==> src/rtl/branch_resolve_queue_if.sv <==
// Bundles the prediction push, resolve and predictor-update signals of the branch resolve queue.
// Pure wiring: it holds no state and adds no latency.
// The master side drives pushes and resolves; the slave side (the queue) returns ready, updates and statistics.
interface branch_resolve_queue_if #(
    parameter int DEPTH = 4,
    parameter int CNT_W = 16
);
    localparam int CW = $clog2(DEPTH) + 1;

    logic             pred_valid;
    logic             pred_taken;
    logic             pred_ready;
    logic             res_valid;
    logic             res_taken;
    logic             flush;
    logic             upd_branch;
    logic             upd_taken;
    logic             mispredict;
    logic [CW-1:0]    count;
    logic [CNT_W-1:0] total_cnt;
    logic [CNT_W-1:0] miss_cnt;
    logic             overflow;
    logic             underflow;

    modport master (
        output pred_valid, pred_taken, res_valid, res_taken, flush,
        input  pred_ready, upd_branch, upd_taken, mispredict, count,
               total_cnt, miss_cnt, overflow, underflow
    );

    modport slave (
        input  pred_valid, pred_taken, res_valid, res_taken, flush,
        output pred_ready, upd_branch, upd_taken, mispredict, count,
               total_cnt, miss_cnt, overflow, underflow
    );
endinterface

==> src/rtl/branch_resolve_queue.sv <==
// In-order queue of issued branch predictions, checked against actual outcomes as each branch resolves.
// Latency: a resolve produces the upd_branch/upd_taken/mispredict pulse exactly 1 cycle later.
// Backpressure: pred_ready drops when full; a push while full is accepted only if a pop happens in the same cycle.
module branch_resolve_queue #(
    parameter int DEPTH = 4,
    parameter int CNT_W = 16
) (
    input  logic                  clk,
    input  logic                  reset,
    branch_resolve_queue_if.slave bus
);
    localparam int AW = $clog2(DEPTH);
    localparam int CW = AW + 1;

    logic [DEPTH-1:0] r_mem;
    logic [AW-1:0]    r_wr_ptr;
    logic [AW-1:0]    r_rd_ptr;
    logic [CW-1:0]    r_count;
    logic             r_upd_branch;
    logic             r_upd_taken;
    logic             r_mispredict;
    logic [CNT_W-1:0] r_total_cnt;
    logic [CNT_W-1:0] r_miss_cnt;
    logic             r_overflow;
    logic             r_underflow;

    logic w_full;
    logic w_empty;
    logic w_pop;
    logic w_push;
    logic w_entry;
    logic w_miss;

    // Occupancy is the only source of full/empty.  Flush overrides any push or pop
    // in the same cycle.  A push while full is accepted only when a pop frees the slot.
    always_comb begin
        w_full  = (r_count == CW'(DEPTH));
        w_empty = (r_count == '0);
        w_pop   = bus.res_valid & ~w_empty & ~bus.flush;
        w_push  = bus.pred_valid & (~w_full | w_pop) & ~bus.flush;
        w_entry = r_mem[r_rd_ptr];
        w_miss  = w_entry ^ bus.res_taken;
    end

    // Prediction storage; entries are only read while valid, so they need no reset.
    always_ff @(posedge clk) begin
        if (w_push) begin
            r_mem[r_wr_ptr] <= bus.pred_taken;
        end
    end

    // Pointers and occupancy.
    always_ff @(posedge clk or posedge reset) begin
        if (reset) begin
            r_wr_ptr <= '0;
            r_rd_ptr <= '0;
            r_count  <= '0;
        end else if (bus.flush) begin
            r_wr_ptr <= '0;
            r_rd_ptr <= '0;
            r_count  <= '0;
        end else begin
            if (w_push) r_wr_ptr <= r_wr_ptr + AW'(1);
            if (w_pop)  r_rd_ptr <= r_rd_ptr + AW'(1);
            unique case ({w_push, w_pop})
                2'b10:   r_count <= r_count + CW'(1);
                2'b01:   r_count <= r_count - CW'(1);
                default: r_count <= r_count;
            endcase
        end
    end

    // Predictor update and mispredict pulses: high only for the cycle after a pop.
    always_ff @(posedge clk or posedge reset) begin
        if (reset) begin
            r_upd_branch <= 1'b0;
            r_upd_taken  <= 1'b0;
            r_mispredict <= 1'b0;
        end else begin
            r_upd_branch <= w_pop;
            r_upd_taken  <= w_pop & bus.res_taken;
            r_mispredict <= w_pop & w_miss;
        end
    end

    // Saturating statistics and sticky error flags; flush leaves them untouched.
    always_ff @(posedge clk or posedge reset) begin
        if (reset) begin
            r_total_cnt <= '0;
            r_miss_cnt  <= '0;
            r_overflow  <= 1'b0;
            r_underflow <= 1'b0;
        end else begin
            if (w_pop && (r_total_cnt != '1)) r_total_cnt <= r_total_cnt + CNT_W'(1);
            if (w_pop && w_miss && (r_miss_cnt != '1)) r_miss_cnt <= r_miss_cnt + CNT_W'(1);
            if (bus.pred_valid && w_full && !w_pop && !bus.flush) r_overflow <= 1'b1;
            if (bus.res_valid && w_empty && !bus.flush) r_underflow <= 1'b1;
        end
    end

    assign bus.pred_ready = ~w_full;
    assign bus.count      = r_count;
    assign bus.upd_branch = r_upd_branch;
    assign bus.upd_taken  = r_upd_taken;
    assign bus.mispredict = r_mispredict;
    assign bus.total_cnt  = r_total_cnt;
    assign bus.miss_cnt   = r_miss_cnt;
    assign bus.overflow   = r_overflow;
    assign bus.underflow  = r_underflow;
endmodule

==> src/flat_wrapper.sv <==
// flat-port wrapper written by rule: the top's interface ports become plain ports
module branch_resolve_queue_flat 
#(
    parameter int DEPTH = 4,
    parameter int CNT_W = 16
)
  (clk, reset, bus_pred_valid, bus_pred_taken, bus_res_valid, bus_res_taken, bus_flush, bus_pred_ready, bus_upd_branch, bus_upd_taken, bus_mispredict, bus_count, bus_total_cnt, bus_miss_cnt, bus_overflow, bus_underflow);
  branch_resolve_queue_if #(.DEPTH(DEPTH), .CNT_W(CNT_W)) bus_i ();
  input  logic clk;
  input  logic reset;
  input wire logic [$bits(bus_i.pred_valid)-1:0] bus_pred_valid;
  input wire logic [$bits(bus_i.pred_taken)-1:0] bus_pred_taken;
  input wire logic [$bits(bus_i.res_valid)-1:0] bus_res_valid;
  input wire logic [$bits(bus_i.res_taken)-1:0] bus_res_taken;
  input wire logic [$bits(bus_i.flush)-1:0] bus_flush;
  output wire logic [$bits(bus_i.pred_ready)-1:0] bus_pred_ready;
  output wire logic [$bits(bus_i.upd_branch)-1:0] bus_upd_branch;
  output wire logic [$bits(bus_i.upd_taken)-1:0] bus_upd_taken;
  output wire logic [$bits(bus_i.mispredict)-1:0] bus_mispredict;
  output wire logic [$bits(bus_i.count)-1:0] bus_count;
  output wire logic [$bits(bus_i.total_cnt)-1:0] bus_total_cnt;
  output wire logic [$bits(bus_i.miss_cnt)-1:0] bus_miss_cnt;
  output wire logic [$bits(bus_i.overflow)-1:0] bus_overflow;
  output wire logic [$bits(bus_i.underflow)-1:0] bus_underflow;
  assign bus_i.pred_valid = bus_pred_valid;
  assign bus_i.pred_taken = bus_pred_taken;
  assign bus_i.res_valid = bus_res_valid;
  assign bus_i.res_taken = bus_res_taken;
  assign bus_i.flush = bus_flush;
  assign bus_pred_ready = bus_i.pred_ready;
  assign bus_upd_branch = bus_i.upd_branch;
  assign bus_upd_taken = bus_i.upd_taken;
  assign bus_mispredict = bus_i.mispredict;
  assign bus_count = bus_i.count;
  assign bus_total_cnt = bus_i.total_cnt;
  assign bus_miss_cnt = bus_i.miss_cnt;
  assign bus_overflow = bus_i.overflow;
  assign bus_underflow = bus_i.underflow;
  branch_resolve_queue #(.DEPTH(DEPTH), .CNT_W(CNT_W)) u_core (.clk(clk), .reset(reset), .bus(bus_i));
endmodule
==> config.mk <==
export PLATFORM = asap7
export DESIGN_NAME = branch_resolve_queue_flat
export DESIGN_NICKNAME = d
export VERILOG_FILES = /design/src/rtl/branch_resolve_queue_if.sv /design/src/rtl/branch_resolve_queue.sv /design/src/flat_wrapper.sv
export SDC_FILE = /design/constraint.sdc
export NUM_CORES = 1
export LEC_CHECK = 0
export BUFFER_PORTS_ARGS = -buffer_cell BUFx2_ASAP7_75t_R
export CAP_MARGIN = 5
export CORE_UTILIZATION = 57
export CORNER = BC
export DETAILED_ROUTE_END_ITERATION = 10
export PLACE_DENSITY = 0.9
export SLEW_MARGIN = 40
export SYNTH_ARGS = -nofsm -noshare
export SYNTH_HDL_FRONTEND = slang
export SYNTH_SLANG_ARGS = --single-unit
==> constraint.sdc <==
# times in ps, capacitances in fF
create_clock -name clk -period 310 [get_ports clk]
set_input_delay 46.5 -clock clk [delete_from_list [all_inputs] [get_ports clk]]
set_output_delay 46.5 -clock clk [all_outputs]
set_load 0.5 [all_outputs]
# ---- Yosys cells after proc, flatten, opt, wreduce, memory -nomap -nowiden
# Index checks and enable logic that the tools add are counted.
dict set report totals {
  reg_bits 48
  output_inout_bits 41
}
dict set report op_classes {
  addsub 6
  magnitude_cmp 3
  eq_ne 5
  muxes 11
  bitwise_logic 11
  reduce_logical 15
}
# op n
set ops {}
lappend ops {{$add A16 B1 Y16 const B} 2}
lappend ops {{$ne A16 B16 Y1 const B} 2}
lappend ops {{$logic_and A1 B1 Y1} 9}
lappend ops {{$mux W2} 4}
lappend ops {{$and A1 B1 Y1} 6}
lappend ops {{$lt A2 B3 Y1 const B} 2}
lappend ops {{$pmux W3 S2} 1}
lappend ops {{$add A2 B1 Y2 const B} 2}
lappend ops {{$bwmux W4} 1}
lappend ops {{$reduce_bool A2 Y1} 2}
lappend ops {{$add A3 B1 Y3 const B} 1}
lappend ops {{$eq A3 B3 Y1 const B} 1}
lappend ops {{$logic_not A3 Y1} 1}
lappend ops {{$mux W3} 1}
lappend ops {{$not A1 Y1} 3}
lappend ops {{$reduce_bool A3 Y1} 1}
lappend ops {{$sub A3 B1 Y3 const B} 1}
lappend ops {{$bmux W1 S2} 1}
lappend ops {{$demux W1 S2} 1}
lappend ops {{$eq A2 B1 Y1 const B} 1}
lappend ops {{$eq A2 B2 Y1 const B} 1}
lappend ops {{$ge A2 B1 Y1 const B} 1}
lappend ops {{$logic_not A1 Y1} 2}
lappend ops {{$mux W1} 2}
lappend ops {{2 further kinds} 2}

# ---- Logic depth before layout (Yosys ltp)
# Gate-level depths: netlist of the first run.
dict set report depth {
  depth_word 10
  depth_mapped 9
  mapped_depth_nobuf 7
}

# ---- Least setup slack after synthesis of the first run
# No wires, ideal clock.
dict set report synth_timing {
  path_type {flip-flop to flip-flop}
  from {register u_core.r_miss_cnt[1], in the netlist u_core.bus.miss_cnt[1]}
  to {register u_core.r_miss_cnt[11], in the netlist u_core.bus.miss_cnt[11]}
  arrival_ps 229.6
  t_required_ps 294.9
  slack_ps 65.3
  path_stages_with_launch 8
  path_buffers 1
  cell_sequence {DFFASRHQNx1 > OR5x1 > OR5x1 > OR2x2 > OR4x2 > BUFx6f > AND3x2 > AOI21x1}
}
dict set report synth_via {
  elab_chain_cells 2
  word_cells_on_any_way 3
  classes_between {add/sub: 1; eq/ne: 1; reduce/logical: 1}
}
# item line
set synth_rtl {}
lappend synth_rtl {{start, declared} branch_resolve_queue.sv:23} ;# logic [CNT_W-1:0] r_miss_cnt;
lappend synth_rtl {{start signal, assigned} branch_resolve_queue.sv:95} ;# if (w_pop && w_miss && (r_miss_cnt != '1)) r_miss_cnt <= r_miss_cnt + CNT_W'(1);
lappend synth_rtl {{branches (longest 2 deep; another with $add A16 B1 Y16)} --}
# Several ways; the timed one is not identified.
# A chain may end at the register's enable or synchronous reset.

# ---- Worst setup path after layout of the first run
dict set report layout_timing {
  from {register u_core.r_miss_cnt[3], in the netlist u_core.bus.miss_cnt[3]}
  to {register u_core.r_miss_cnt[6], in the netlist u_core.bus.miss_cnt[6]}
}
# The elaborated chain is that of the path after synthesis.

==> run metrics, run 1 <==
Yosys top cell by area=DFFASRHQNx1; cell repeated most along the worst path=OR5x1; number of diodes added for antenna fixing=0; y dimension of the die=10.0 um; portion of the post-synthesis area used by sequential elements=48.6%; Critical-path top delay cell=DFFASRHQNx1; Netlist Area Pre-Place=36.7 um2; portion of synthesized cell area occupied by the leading cell type=45.5%; number of buffers created by CTS=5; count of maximum capacitance violations=0; CTS Root Cell=BUFx2; TritonCTS clock tree=done; power density over cell area=16500 nW/um2; arithmetic-cell share of the synthesized area counting full adders, half adders and majority gates=0%; sequence of cells on the critical path=OR5x1 -> OR5x1 -> OR2x2 -> OR4x2 -> AND4x2 -> XNOR2x2; vias after detailed routing=2493; pin count of the biggest net entering global routing=45; total die area=100 um2; top cells by area, synth=DFFASRHQNx1 45%, XNOR2x2 7.4%, INVx1 6.2%, AND3x1 4.3%, XNOR2x1 4.3%; Final Skew=4.63 ps; vias in the first global route=2273; top cells by instance count after synthesis=52 x INVx1, 44 x DFFASRHQNx1, 18 x AND3x1, 17 x XNOR2x2, 13 x OR3x1; dominant combinational cell family by area after synthesis=simple AND/OR/NAND/NOR gates; cell with the most instances after synthesis=INVx1; Lkg Pwr=22.9 nW; endpoints failing hold=0; xor-xnor portion of the synthesized cell area=11.7%; global-route congestion overflow total=0; floorplan row count=29; unrepaired setup endpoints after global routing=false; share of flip-flops with an asynchronous set or reset after synthesis=91.7%; count of hold-fix buffers inserted at cts=0; CP Data Arrival Time=291 ps; All-Layer GR Usage=7.51%; max-slew headroom at the worst pin=65.6%; Final Critical Period=265 ps; final setup violation count=0; Worst Setup Path Type=flop to flop; first-pass GRT wire length=993 um; critical path launch point type=flop; slew of the pin with the lowest slew margin=110 ps; DRC Markers=0; H-tree level count=2; setup slack of the most critical reg-to-reg path=45 ps; die width=10.0 um; number of distinct library cells after synthesis=32; antenna-violating nets left=0; PnR Total Power=728 uW; area fraction in compound gates after synthesis=10.1%; Hold WC Path Type=input port to flop; Final nets=350; Max Root-Sink Buffers=2; synthesized area per cell=0.148 um2; count of buffers inserted at the top-level ports=47; count of pins over their slew limit=0; maximum clock frequency=3780 MHz; CTS resizes=0; Initial Utilization=58.6%; slowest cell delay on critical path=55 ps; number of detailed-route iterations in the first pass=2; basic-gate share of the synthesized area counting and, or, nand and nor cells=22.1%; peak ir drop on the vdd network=4.02 mV; required time of the critical path=337 ps; drt total wl=598 um; post-synthesis instance total=248; layout overhead on the synthesized area=20.1%; detailed-placement wirelength estimate=469 um; critical path fanouts, max=14; Clk Latency, worst-skew pair=41 ps; routed via count divided by cell count=6.20; final setup TNS=0 ps; clock-pin transition on the worst setup and hold timing paths=31 ps; final weighted congestion in routability-driven placement=0.541; outcome=complete, no violations; kind of capture point of the worst setup path=flop; area of the core=62.6 um2; synthesis warning total=1; DR iter-0 viols=75; slack of the critical path=45.5 ps; TritonCTS Sinks=48; DP Worst Slack=50.9 ps; WL/cell=1.49 um; final cycle utilization of the critical path=85.3%; predominant post-synthesis flop cell=DFFASRHQNx1; number of setup buffers added after CTS=0; flip-flop and latch count after synthesis=48; I/O Pins=48; fraction of layout cells with a size suffix above 1=32.6%
[state kept, by name, indices dropped and copies added (netlist names), 2 cells and up]
signal	cells
u_core.r_rd_ptr	2
u_core.r_wr_ptr	2
u_core.bus.miss_cnt	16
u_core.r_mem	4
u_core.bus.total_cnt	16
u_core.bus.count	3
[layout by cell type (no fill, tap or decap)]
cell type	synthesis	final
AND2x2	7	7
AND3x1	18	18
AND3x2	2	2
AND4x1	2	2
AND4x2	5	5
AO211x2	2	2
AO21x1	6	6
AO31x2	1	1
AO32x1	1	1
AOI211x1	2	2
AOI21x1	4	4
BUFx2	2	55
BUFx3	1	2
DFFASRHQNx1	44	44
DFFHQNx1	4	4
INVx1	52	52
INVx2	1	1
NAND2x1	5	5
NOR2x1	9	9
NOR3x1	1	1
OA211x2	2	2
OA21x2	7	7
OAI21x1	5	5
OR2x2	10	10
OR3x1	13	13
OR4x1	8	8
OR4x2	1	1
OR5x1	5	5
TIEHIx1	1	44
XNOR2x1	9	9
XNOR2x2	17	17
[layout make-up]
class / instances / area (um2)
inverter: 53 / 2.33
sequential: 48 / 17.8
clock buffer: 8 / 0.583
tie: 44 / 1.92
tap: 58 / 1.69
timing repair buffer: 49 / 3.60
fill: 294 / 18.5
multi-input combinational: 142 / 16.1
[cells by family (layout without fill, tap and decap cells)]
| kind of cell | after synthesis | in the layout |
|---|---|---|
| AO/OA/AOI/OAI | 30 | 30 |
| other | 1 | 44 |
| AND/OR/NAND/NOR | 86 | 86 |
| flip-flops | 48 | 48 |
| buffers and inverters | 57 | 110 |
| XOR/XNOR | 26 | 26 |
[critical path, delay by kind of cell (launching register included)]
kind             cells  cell delay (ps)
flip-flops           1               55
AND/OR/NAND/NOR      5              173
XOR/XNOR             1               20
[routing by layer]
| metal | wire length [um] | share of wire (%) | vias to the layer above | global-route usage [%] |
|---|---|---|---|---|
| M7 | 0 | 0 | - | 0 |
| M6 | 0 | 0 | 0 | 0 |
| M5 | 26 | 4.3 | 0 | 2.47 |
| M4 | 54 | 9.0 | 37 | 2.53 |
| M3 | 306 | 51 | 152 | 15.6 |
| M2 | 211 | 35 | 1367 | 16.2 |
| M1 | - | - | 937 | - |
[report_power, final]
group | switching, mW | total, mW | internal [mW]
registers | 0.0713 | 0.364 | 0.293
logic | 0.111 | 0.259 | 0.148
clock network | 0.0705 | 0.105 | 0.0342
[final timing paths]
kind,cells past startpoint,startpoint,end
worst max-delay path,6,u_core.bus.miss_cnt[3],u_core.bus.miss_cnt[6]
worst min-delay path,3,bus_res_taken,u_core.bus.upd_taken
worst max register to register,6,u_core.bus.miss_cnt[3],u_core.bus.miss_cnt[6]
worst min register to register,1,u_core.bus.total_cnt[15],u_core.bus.total_cnt[15]
max in group asynchronous,3,reset,u_core.r_wr_ptr[0]
min in group asynchronous,3,reset,u_core.bus.total_cnt[13]
[metrics by stage]
step                      utilization (%)  hold slack (ps)  cells  area [um2]
after floorplan                         -             35.9    291        38.6
after global placement               69.5             36.9    394        43.5
after detailed placement             69.5             37.3    394        43.5
final                                70.4             20.1    402        44.1
after global routing                 70.4             18.2    402        44.1
after CTS                            70.4             19.8    402        44.1
Power figures use the tool's default switching activity.
==> run 2: changes to the inputs <==
clock period = 280 ps   (was 310 ps; I/O delays follow)
==> run 2 against run 1 <==
Net effect: register-to-register slack got worse by 31 ps; sequential cell count unchanged; via count increased by 0.20%; cell area increased by 0.20%; sequential share of layout area decreased by 0.080 points; global-route usage increased by 0.53 points; core utilization increased by 0.14 points; power increased by 12%; hold slack got worse by 8.1 ps; combinational power increased by 14%; routed wire length increased by 4.5%; clock skew decreased by 0.26 ps; critical path type unchanged; critical endpoint unchanged; largest cell class unchanged.
==> run metrics, run 2 (synthesized netlist as in run 1, its figures left out) <==
number of setup buffers added after CTS=0; number of buffers created by CTS=5; I/O Pins=48; placed cell count=395; floorplan row count=29; required time of the critical path=309 ps; slew of the pin with the lowest slew margin=120 ps; worst-case hold slack=12.0 ps; Final nets=351; number of detailed-route iterations in the first pass=3; TritonCTS clock tree=done; Hold WC Path Type=input port to flop; vias after detailed routing=2498; count of buffers inserted at the top-level ports=47; CP Data Arrival Time=294 ps; clock-pin transition on the worst setup and hold timing paths=33 ps; endpoints failing hold=0; placement-stage cell area=43.6 um2; y dimension of the die=10.0 um; area of the core=62.6 um2; DP Worst Slack=24.3 ps; drt total wl=625 um; TritonCTS Sinks=48; fraction of power spent switching nets=35.7%; CTS resizes=0; peak ir drop on the vdd network=4.31 mV; routed via count divided by cell count=6.20; slack of the critical path=14.8 ps; internal cell power=523 uW; Clk Latency, worst-skew pair=42 ps; kind of capture point of the worst setup path=flop; Lkg Pwr=23.0 nW; Worst Setup Path Type=flop to flop; Flop pwr share=49.2%; final weighted congestion in routability-driven placement=0.543; power density over cell area=18400 nW/um2; Final Critical Period=265 ps; final setup violation count=0; first-pass GRT wire length=1040 um; count of maximum capacitance violations=0; critical path launch point type=flop; critical path fanouts, max=14; final core utilization=70.5%; die width=10.0 um; number of diodes added for antenna fixing=0; CTS Root Cell=BUFx2; share of power burned in the clock network=14.5%; non-filler cells in the finished layout=403; total die area=100 um2; max-slew headroom at the worst pin=62.5%; Final Skew=4.37 ps; final std cell area, no fill=44.1 um2; PnR Total Power=813 uW; final cycle utilization of the critical path=94.7%; vias in the first global route=2380; detailed-placement wirelength estimate=486 um; pin count of the biggest net entering global routing=45; part of the total power dissipated in combinational logic=36.2%; count of pins over their slew limit=0; All-Layer GR Usage=8.04%; Initial Utilization=58.6%; Max Root-Sink Buffers=2; NetSw=290 uW; final setup TNS=0 ps; global-route congestion overflow total=0; maximum clock frequency=3770 MHz; H-tree level count=2; highest-count cells in the layout ignoring fill and taps=52 x INVx1, 52 x BUFx2, 44 x DFFASRHQNx1, 44 x TIEHIx1, 18 x AND3x1; fraction of layout cells with a size suffix above 1=32.8%; count of hold-fix buffers inserted at cts=0; number of fill cells=340; antenna-violating nets left=0; DRC Markers=0; outcome=complete, no violations; layout overhead on the synthesized area=20.4%; DR iter-0 viols=99; unrepaired setup endpoints after global routing=false; WL/cell=1.55 um
[run 2: cell count changes in the layout (fill, tap and decap cells not counted), sizes merged]
cell,delta
BUF,-2
INV,+3
[run 2: cell type report]
| type | count | area (um2) | share of cell area, % |
|---|---|---|---|
| sequential | 48 | 17.8 | 40.4 |
| tie | 44 | 1.92 | 4.36 |
| clock inverter | 3 | 0.219 | 0.495 |
| tap | 58 | 1.69 | 3.83 |
| inverter | 53 | 2.33 | 5.28 |
| multi-input combinational | 142 | 16.1 | 36.4 |
| timing repair buffer | 50 | 3.69 | 8.36 |
| clock buffer | 5 | 0.365 | 0.826 |
[run 2: routing by layer]
layer  GRT usage, %  vias up  wire length [um]
M1                -      938                 -
M7                0        -                 0
M5             2.60        0                26
M4             2.86       39                63
M2             16.6     1343               205
M3             17.2      178               329
M6                0        0                 0
[run 2: power by group through the flow]
| stage | Combinational (mW) | Sequential, mW | Clock [mW] |
|---|---|---|---|
| after detailed placement | 0.295 | 0.408 | 0 |
| after global routing | 0.309 | 0.406 | 0.127 |
| after floorplan | 0.202 | 0.402 | 0 |
| after CTS | 0.296 | 0.400 | 0.120 |
| after global placement | 0.291 | 0.406 | 0 |
| final | 0.294 | 0.400 | 0.118 |
[run 2: worst max-delay path, cell delays in order, from the launching register on]
cell         delay [ps]
DFFASRHQNx1          56
OR5x1                45
OR5x1                37
OR2x2                20
OR4x2                48
AND4x2               23
XNOR2x2              20
[run 2: worst paths after layout]
check,startpoint,endpoint,slack (ps),depth (start not counted)
worst max-delay path,u_core.bus.miss_cnt[3],u_core.bus.miss_cnt[6],15,6
worst min-delay path,bus_res_taken,u_core.bus.upd_taken,12,3
worst max register to register,u_core.bus.miss_cnt[3],u_core.bus.miss_cnt[6],15,6
worst min register to register,u_core.bus.total_cnt[15],u_core.bus.total_cnt[15],38,1
max in group asynchronous,reset,u_core.bus.miss_cnt[0],224,3
min in group asynchronous,reset,u_core.bus.miss_cnt[15],15,3
==> run 3: changes to the inputs <==
BUFFER_PORTS_ARGS = -buffer_cell BUFx4_ASAP7_75t_R   (was -buffer_cell BUFx2_ASAP7_75t_R)
REMOVE_ABC_BUFFERS = 1   (was not set)
==> run 3 against run 2 <==
Net effect: largest cell class unchanged; highest routed layer unchanged; critical endpoint unchanged; critical path depth unchanged; sequential share of layout area down 1.3 points; sequential cell count unchanged; hold slack better by 7.9 ps.
==> run metrics, run 3 (synthesized netlist as in run 1, its figures left out) <==
Seq. cell area=17.8 um2; Final Critical Period=264 ps; TritonCTS Sinks=48; final cycle utilization of the critical path=94.3%; Initial Utilization=58.6%; Max Root-Sink Buffers=2; kind of capture point of the worst setup path=flop; cell repeated most along the worst path=OR5x1; DR iter-0 viols=57; floorplan row count=29; number of buffers created by CTS=5; power density over cell area=18700 nW/um2; vias in the first global route=2347; peak ir drop on the vdd network=3.90 mV; count of buffers inserted at the top-level ports=47; placement-stage cell area=45.0 um2; first-pass GRT wire length=1030 um; pin count of the biggest net entering global routing=45; Critical-path top delay cell=DFFASRHQNx1; TritonCTS clock tree=done; slowest cell delay on critical path=55 ps; M3 WL post-DR=327 um; DRC Markers=0; CTS resizes=0; global-route congestion overflow total=0; share of power burned in the clock network=14.0%; critical path launch point type=flop; number of setup buffers added after CTS=0; number of detailed-route iterations in the first pass=4; slew of the pin with the lowest slew margin=98.5 ps; y dimension of the die=10.0 um; H-tree level count=2; layout overhead on the synthesized area=24.4%; Final nets=352; I/O Pins=48; number of diodes added for antenna fixing=0; final setup violation count=0; NetSw=281 uW; Crit path max-delay family=simple AND/OR/NAND/NOR gates; part of the total power dissipated in combinational logic=39.1%; final std cell area, no fill=45.7 um2; count of maximum capacitance violations=0; clock-pin transition on the worst setup and hold timing paths=30 ps; Worst Path Buf+Inv=0; fraction of power spent switching nets=32.9%; die width=10.0 um; number of fill cells=322; highest-count cells in the layout ignoring fill and taps=52 x INVx1, 47 x BUFx4, 44 x DFFASRHQNx1, 44 x TIEHIx1, 18 x AND3x1; Final Skew=4.13 ps; All-Layer GR Usage=7.81%; detailed-placement wirelength estimate=491 um; endpoints failing hold=0; required time of the critical path=308 ps; CTS Root Cell=BUFx2; routed via count divided by cell count=6.08; vias after detailed routing=2455; Worst Setup Path Type=flop to flop; internal cell power=574 uW; CP Data Arrival Time=292 ps; antenna-violating nets left=0; final weighted congestion in routability-driven placement=0.563; Hold WC Path Type=input port to flop; total die area=100 um2; drt total wl=618 um; M4 wire len=68 um; final setup TNS=0 ps; max-slew headroom at the worst pin=69.2%; count of pins over their slew limit=0; outcome=complete, no violations; area of the core=62.6 um2; unrepaired setup endpoints after global routing=false; count of hold-fix buffers inserted at cts=0; Flop pwr share=46.9%; fraction of layout cells with a size suffix above 1=32.9%; commonest non-fill, non-tap cell in the layout=INVx1; Clk Latency, worst-skew pair=40 ps; DRT M2 WL=203 um; maximum clock frequency=3790 MHz; WL/cell=1.53 um; combined area of the multi-input logic cells=16.1 um2; sequence of cells on the critical path=OR5x1 -> OR5x1 -> OR2x2 -> OR4x2 -> AND4x2 -> XNOR2x2; Lkg Pwr=25.4 nW; critical path fanouts, max=14
run 3: cell types whose count changed in the layout (fill, tap and decap cells not counted), sizes merged:
cell,delta
BUF,+4
INV,-3
run 3: cell type report:
| cell class | instances | area share (%) |
|---|---|---|
| inverter | 53 | 5.11 |
| clock buffer | 8 | 1.37 |
| multi-input combinational | 142 | 35.2 |
| tie | 44 | 4.22 |
| sequential | 48 | 39.1 |
| timing repair buffer | 51 | 11.3 |
| tap | 58 | 3.70 |
run 3: per-layer routing:
metal  up-vias  global-route usage, %  part of all wire, %
M1         940                      -                    -
M2        1332                   16.6                   33
M3         153                   16.6                   53
M4          30                   2.90                   11
M5           0                   1.96                  2.9
M6           0                      0                    0
M7           -                      0                    0
run 3: power groups by stage:
| stage | sequential [mW] | combinational (mW) | clock (mW) |
|---|---|---|---|
| detailed placement | 0.409 | 0.336 | 0 |
| global placement | 0.406 | 0.331 | 0 |
| finish | 0.401 | 0.334 | 0.120 |
| global route | 0.407 | 0.350 | 0.128 |
| CTS | 0.401 | 0.337 | 0.121 |
| floorplan | 0.402 | 0.201 | 0 |
run 3: worst paths after layout:
path,slack [ps],from,to,depth (start not counted)
max in group asynchronous,222,reset,u_core.bus.miss_cnt[6],3
max reg2reg,16,u_core.bus.miss_cnt[3],u_core.bus.miss_cnt[6],6
max,16,u_core.bus.miss_cnt[3],u_core.bus.miss_cnt[6],6
min reg2reg,38,u_core.bus.total_cnt[15],u_core.bus.total_cnt[15],1
min in group asynchronous,33,reset,u_core.bus.mispredict,3
min,20,bus_flush,u_core.bus.overflow,3
run 3: worst reg2reg max path, delay by kind of cell, from the launching register on:
family | cells | stage delay (ps)
and+or+nand+nor | 5 | 177
DFF | 1 | 55
xor gates and xnor gates | 1 | 20
run 3: metrics by stage:
step           power [mW]  util (%)  hold slack (ps)  worst slack [ps]  std cells
2_1_floorplan       0.603         -             35.9              30.5        287
3_3_place_gp        0.737      71.9             37.1              27.9        396
3_5_place_dp        0.745      71.9             37.0              24.0        396
4_1_cts             0.859      72.9             19.8              18.6        404
5_1_grt             0.885      72.9             17.6              11.6        404
6_report            0.856      72.9             19.9              15.8        404
